==> src/rtl/anc_sat_combiner.sv <==
// anc_sat_combiner: multi-channel saturating error / anti-noise combiner, one channel per clock.
// Optional ANC_SAT_COUNT_EN compiles in the saturation event counter; otherwise SatCount is 0.
module anc_sat_combiner #(
  parameter int W        = 11,
  parameter int CHANNELS = 2,
  parameter int CNT_W    = 16
) (
  input  logic                  Clk_100M,
  input  logic                  Rst_n,
  input  logic [W*CHANNELS-1:0] FiltIn,
  input  logic [W*CHANNELS-1:0] MicIn,
  input  logic                  FiltComplete,
  output logic [W*CHANNELS-1:0] Err,
  output logic [W*CHANNELS-1:0] ANCAudioOut,
  output logic                  Busy,
  output logic                  Done,
  output logic                  Overrun,
  output logic [CNT_W-1:0]      SatCount
);
  localparam int N = W * CHANNELS;
  localparam int IW = CHANNELS > 1 ? $clog2(CHANNELS) : 1;
  localparam logic [IW-1:0] LAST = IW'(CHANNELS - 1);
  typedef enum logic {IDLE, RUN} state_t;
  state_t state_q, state_d;
  logic [IW-1:0] idx_q, idx_d;
  logic [N-1:0] filt_q, filt_d, mic_q, mic_d, err_q, err_d, anc_q, anc_d;
  logic fc_q, done_q, done_d, ovr_q, ovr_d, start, run, last;
  logic signed [W-1:0] f, m, d_sat, a_sat;
  logic signed [W:0] d_w, a_w;
  // Widen by one bit so the only overflow case is a sign/MSB disagreement
  always_comb begin
    f = filt_q[idx_q*W +: W];
    m = mic_q[idx_q*W +: W];
    d_w = {m[W-1], m} - {f[W-1], f};
    a_w = {(W+1){1'b0}} - {f[W-1], f};
    d_sat = (d_w[W] != d_w[W-1]) ? {d_w[W], {(W-1){~d_w[W]}}} : d_w[W-1:0];
    a_sat = (a_w[W] != a_w[W-1]) ? {a_w[W], {(W-1){~a_w[W]}}} : a_w[W-1:0];
  end
  always_comb begin
    start = FiltComplete & ~fc_q;
    run = state_q == RUN;
    last = idx_q == LAST;
    state_d = state_q;
    idx_d = idx_q;
    filt_d = filt_q;
    mic_d = mic_q;
    err_d = err_q;
    anc_d = anc_q;
    done_d = 1'b0;
    ovr_d = ovr_q | (start & run);
    if (!run && start) begin
      state_d = RUN;
      idx_d = '0;
      filt_d = FiltIn;
      mic_d = MicIn;
    end
    if (run) begin
      err_d[idx_q*W +: W] = d_sat;
      anc_d[idx_q*W +: W] = a_sat;
      idx_d = last ? '0 : idx_q + 1'b1;
      state_d = last ? IDLE : RUN;
      done_d = last;
    end
  end
  always_ff @(posedge Clk_100M or negedge Rst_n) begin
    if (!Rst_n) begin
      state_q <= IDLE;
      idx_q <= '0;
      fc_q <= 1'b0;
      filt_q <= '0;
      mic_q <= '0;
      err_q <= '0;
      anc_q <= '0;
      done_q <= 1'b0;
      ovr_q <= 1'b0;
    end else begin
      state_q <= state_d;
      idx_q <= idx_d;
      fc_q <= FiltComplete;
      filt_q <= filt_d;
      mic_q <= mic_d;
      err_q <= err_d;
      anc_q <= anc_d;
      done_q <= done_d;
      ovr_q <= ovr_d;
    end
  end
`ifdef ANC_SAT_COUNT_EN
  logic [CNT_W-1:0] cnt_q, cnt_d;
  logic sat;
  always_comb begin
    sat = (d_w[W] != d_w[W-1]) | (a_w[W] != a_w[W-1]);
    cnt_d = (run && sat && cnt_q != '1) ? cnt_q + 1'b1 : cnt_q;
  end
  always_ff @(posedge Clk_100M or negedge Rst_n) begin
    if (!Rst_n) cnt_q <= '0;
    else cnt_q <= cnt_d;
  end
  assign SatCount = cnt_q;
`else
  assign SatCount = '0;
`endif
  assign Err = err_q;
  assign ANCAudioOut = anc_q;
  assign Busy = run;
  assign Done = done_q;
  assign Overrun = ovr_q;
endmodule

==> config.mk <==
export PLATFORM = asap7
export DESIGN_NAME = anc_sat_combiner
export DESIGN_NICKNAME = d
export VERILOG_FILES = /design/src/rtl/anc_sat_combiner.sv
export SDC_FILE = /design/constraint.sdc
export NUM_CORES = 1
export LEC_CHECK = 0
export BUFFER_PORTS_ARGS = -buffer_cell BUFx2_ASAP7_75t_R
export CAP_MARGIN = 20
export CORE_ASPECT_RATIO = 0.5
export CORE_MARGIN = 1
export CORE_UTILIZATION = 61
export CORNER = TC
export DETAILED_ROUTE_END_ITERATION = 10
export GPL_ROUTABILITY_DRIVEN = 1
export PLACE_DENSITY = 0.92
export SLEW_MARGIN = 25
export SYNTH_ARGS = -nofsm -noshare
export SYNTH_HDL_FRONTEND = slang
export SYNTH_SLANG_ARGS = --single-unit
export TNS_END_PERCENT = 100
==> constraint.sdc <==
# times in ps, capacitances in fF
create_clock -name Clk_100M -period 1070 [get_ports Clk_100M]
set_clock_uncertainty 20 [all_clocks]
set_input_delay 53.5 -clock Clk_100M [delete_from_list [all_inputs] [get_ports Clk_100M]]
set_output_delay 53.5 -clock Clk_100M [all_outputs]
set_load 1 [all_outputs]
**Word level (Yosys, flattened, before mapping)**

Index checks and enable logic that the tools add are counted.

- RAM bits: 0
- Output and inout port bits: 63
- ROM bits: 0
- Bits in latches: 0
- Register bits: 93
- Word-level logic and storage cells: 41
- Input port bits: 47
- Memories kept: 0

- Magnitude comparators: 0
- Bitwise operators: 6
- Equality and inequality tests: 2
- Muxes and demuxes: 11
- Multipliers: 1
- Reduce and logical (&&, ||, !) cells: 3
- Div/mod/pow operators: 0
- Add/sub/neg operators: 4
- Shift operators: 5

Operators by type and width:

| operator | count |
|---|---|
| indexed part select 11 x 34 -> 22 bit | 2 |
| bitwise mux 22 bit | 2 |
| indexed part select 22 x 6 -> 11 bit | 2 |
| negation 5 -> 34 bit | 1 |
| variable shift 11 x 34 -> 22 bit, first input constant | 1 |
| 2-to-1 mux 11 bit | 2 |
| subtractor 1 x 11 -> 12 bit, first input constant | 1 |
| subtractor 11 x 11 -> 12 bit | 1 |
| 2-to-1 mux 1 bit | 7 |
| multiplier 1 x 4 -> 5 bit, second input constant | 1 |
| NOT 1 bit | 3 |
| bitwise AND 1 bit | 2 |
| != test 1 bit | 2 |
| nonzero test 2 bit | 1 |
| adder 1 bit, second input constant | 1 |
| logical AND 1 bit | 1 |
| logical NOT 1 bit | 1 |
| OR 1 bit | 1 |

**Depth between registers and ports, before layout**

- Depth after elaboration: 7
- Gate-level depth with buffers: 18
- Depth with buffers taken out: 15

**Worst setup path after synthesis**

OpenSTA, ideal clock, no wires.

- Path kind: reg2reg
- Start point: register idx_q
- End point: register err_q[8] (netlist: Err[8])
- Period minus slack after synthesis: 666.4 ps
- Data required time: 1023.4 ps
- Cell stages (with the launch flop): 18
- Slack: 403.6 ps
- Path buffers: 2
- Library setup time: 26.6 ps
- Data arrival time: 619.8 ps
- Cell sequence: DFFASRHQNx1 > INVx1 > BUFx3 > AO21x1 > NOR2x1 > FAx1 > MAJx2 > AO221x1 > AO221x1 > AND2x2 > MAJx2 > MAJx2 > FAx1 > OR2x2 > BUFx2 > OR3x1 > OA21x2 > NAND3x1

- Word-level cells in the longest chain between the ends: 7
- Elaborated cells between the ends (all ways): 11
- Classes of those cells: 2 x add/sub; 1 x mul; 1 x eq/ne; 4 x shift; 2 x mux; 1 x bitwise

Ends and longest elaborated chain:

| item | line | source |
|---|---|---|
| start, declared | 25 | `logic [IW-1:0] idx_q, idx_d;` |
| start signal, assigned | 78 | `idx_q <= idx_d;` |
| multiplier 1 x 4 -> 5 bit (*) | 32, 33, 58 |  |
| indexed part select 22 x 6 -> 11 bit, on equally long branches | 33, 32 |  |
| subtractor 11 x 11 -> 12 bit | 34 | `d_w = {m[W-1], m} - {f[W-1], f};` |
| != test 1 bit or NOT 1 bit (tied branches) | 36 | `d_sat = (d_w[W] != d_w[W-1]) ? {d_w[W], {(W-1){~d_w[W]}}} : d_w[W-1:0];` |
| 2-to-1 mux 11 bit | 36 |  |
| indexed part select 11 x 34 -> 22 bit | 58 | `err_d[idx_q*W +: W] = d_sat;` |
| bitwise mux 22 bit (*) | 58 |  |
| end signal, assigned | 82 | `err_q <= err_d;` |
| end, declared | 26 | `logic [N-1:0] filt_q, filt_d, mic_q, mic_d, err_q, err_d, anc_q, anc_d;` |

Mark *: on every way between the ends. The rest lies on a longest branch, timed or not.
A chain may end at the register's enable or synchronous reset.

**Worst setup path after layout**

- Start point: register idx_q
- End point: register err_q[20] (netlist: Err[20])

Same word-level chain as after synthesis.

==> metrics.md <==
| Metric | Value |
|---|---|
| Hold Path Class | `input port to register` |
| Vias per cell | `6.65` |
| Max-slew headroom | `39.2%` |
| Core Region | `119 um2` |
| Critical path class | `register to register` |
| Seq/Total Area, Yosys | `46.3%` |
| Asr flop ratio synth | `100%` |
| Top_reg_cell synth | `DFFASRHQNx1` |
| # fillers | `601` |
| Area Overhead vs Synth | `24.8%` |
| Max_cap viols | `0` |
| Hold Path Depth | `3` |
| Share of cells above drive strength 1 | `39.1%` |
| Clock slew at reported path FFs | `28 ps` |
| Worst endpoint required time | `1102 ps` |
| Vias in the first global route | `5312` |
| Die width | `17.8 um` |
| Buffers on Ports | `93` |
| Reg2reg setup slack | `346 ps` |
| CP bufs+invs | `1` |
| # hold bufs at CTS | `71` |
| Mapped Cells | `543` |
| Fin. Hold Viols | `0` |
| CP Launch Type | `register` |
| Starting Density | `64.0%` |
| Fin nets | `852` |
| FF/Latch Area | `35.3 um2` |
| Multi-input gate area in the final layout | `34.6 um2` |
| Wirelength, routed | `1630 um` |
| Die Ht | `9.90 um` |
| Worst Path Arrival | `756 ps` |
| CTS Sinks | `93` |
| Hold Crit Start | `FiltIn[13]` |
| Top-area cell type share of the netlist area | `46.3%` |
| Worst slack at placement | `349 ps` |
| # setup viols final | `0` |
| CTS H-tree lvls | `3` |
| Largest cells by area after synthesis | `DFFASRHQNx1 (46%), AO21x1 (9.2%), NOR2x1 (6.4%)` |
| Vias | `5745` |
| Commonest cells after routing, fill and taps aside | `BUFx2 (182), DFFASRHQNx1 (93), TIEHIx1 (93), AO21x1 (80), INVx1 (57)` |
| RSZ-0062 raised after global routing | `no` |
| RePlAce Congestion | `0.579` |
| FF-to-FF Start | `idx_q` |
| Antenna viol nets, final | `0` |
| Worst-Skew Late Latency | `67 ps` |
| Crit share post-route | `67.6%` |
| Final Slew Violations | `0` |
| Outcome | `finished clean` |
| Die ar. | `176 um2` |
| Synth cell types | `35` |
| Row cnt | `28` |
| Min Hold Slack | `3.18 ps` |
| GRT Residual Overflow | `0` |
| DR pass1 iterations | `4` |
| Ant. Diodes | `0` |
| CTS tree | `done` |
| Slowest stage cell, crit path | `FAx1` |
| Cell family with most CP delay | `adder cells` |
| FF+latch count, synth | `93` |
| CTS Buf Count | `9` |
| Worst Slack Setup Final | `346 ps` |
| CTS Root Cell | `BUFx4` |
| Most frequent CP cell | `MAJx2` |
| Syn. warnings | `1` |
| Final HPWL DP | `1120 um` |
| CP Cell Sequence | `BUFx3 -> AND2x2 -> AO21x1 -> NOR2x1 -> FAx1 -> MAJx2 -> AO221x1 -> AO221x1 -> AND2x2 -> MAJx2 -> MAJx2 -> FAx1 -> NAND2x1 -> AND3x1 -> OA211x2 -> OR3x1` |
| Slew of the pin with the lowest slew margin | `195 ps` |
| Crit end category | `register` |
| Fmax | `1380 MHz` |
| Reg2Reg Depth | `16` |
| Hold endpoint | `filt_q[13]` |
| Largest net degree at the start of global routing | `77` |
| Minimum clock period | `724 ps` |
| First-pass GRT wire length | `2540 um` |
| Drt drc | `0` |
| FF-to-FF End | `Err[20]` |
| Final TNS setup | `0 ps` |
| Crit-path max FO | `37` |
| Buffer depth of the longest clock path | `2` |
| Cell taking the most area after synthesis | `DFFASRHQNx1` |
| Syn avg cell area | `0.140 um2` |
| Io pins | `110` |
| Setup Buffers After CTS | `0` |
| Iter 0 DRT Violations | `188` |
| Post_cts resized | `0` |
| Mapped cell area | `76.1 um2` |
| Slowest stage delay, CP | `111 ps` |
| Post-DR wirelength/cell | `1.89 um` |
| GRT Total Usage | `11.1%` |
| Commonest non-fill, non-tap cell in the layout | `BUFx2` |
-- flip-flops by register name, summed over array words and instances (netlist names) --
signal and flops:
ANCAudioOut 22, Busy 1, mic_q 22, Done 1, filt_q 22, Err 22
idx_q 1, fc_q 1, Overrun 1
-- worst max-delay path by stage --
stage / startpoint / to / slack, ps / depth (start not counted)
after global placement: idx_q / Err[8] / 324 / 15
after global routing: idx_q / Err[20] / 329 / 16
after CTS: idx_q / Err[20] / 353 / 16
after floorplan: idx_q / Err[8] / 404 / 17
after detailed placement: idx_q / Err[8] / 349 / 16
final: idx_q / Err[20] / 346 / 16
-- tightest hold or removal path, delay by kind of cell --
kind | cells | cell delay, ps
compound gates | 1 | 20
buf+inv | 2 | 34
-- per-layer routing --
layer	vias up	global-route usage [%]	wire, um
M4	58	3.82	233
M1	2156	-	-
M3	469	21.1	767
M6	0	0	0
M2	3062	26.7	577
M5	0	3.09	51
M7	-	0	0
-- metrics by stage --
stage	area (um2)	std cells	util [%]
6_report	95.0	864	79.9
2_1_floorplan	80.8	650	-
3_3_place_gp	85.8	755	72.2
4_1_cts	93.0	844	78.3
3_5_place_dp	86.1	757	72.5
5_1_grt	95.0	864	79.9
-- cell families (layout without fill, tap and decap cells) --
group / after synthesis / after routing / share of synthesized area (%)
buffers and inverters: 104 / 262 / 8.05
adders and majority gates: 9 / 9 / 1.74
and+or+nand+nor: 158 / 158 / 18.8
AOI/OAI and AO/OA: 158 / 158 / 20.9
DFF: 93 / 93 / 46.3
xor gates and xnor gates: 19 / 19 / 4.01
other: 2 / 109 / 0.115
-- final cells by class --
type	instances	area share, %
well taps	56	1.72
clock inverters	4	0.399
inverters	57	2.63
tie cells	109	5.02
repair buffers	189	15.2
multi-input cells	344	36.5
flip-flops and latches	93	37.1
clock buffers	12	1.41
-- synthesized netlist by cell type, drive strengths merged (2+ instances only) --
library cell,n
AND5,3
AND4,3
BUF,47
NAND2,27
OR2,5
AND3,12
OA211,3
OA21,34
OAI21,14
DFFASRHQN,93
AO221,4
AO21,81
NAND3,2
AOI21,18
MAJ,7
NOR2,56
OR3,10
XNOR2,15
FA,2
AND2,39
XOR2,4
INV,57
Power is left out: the tool's default activity adds up to more than one toggle a clock period on the data nets, which glitch-free logic cannot reach.
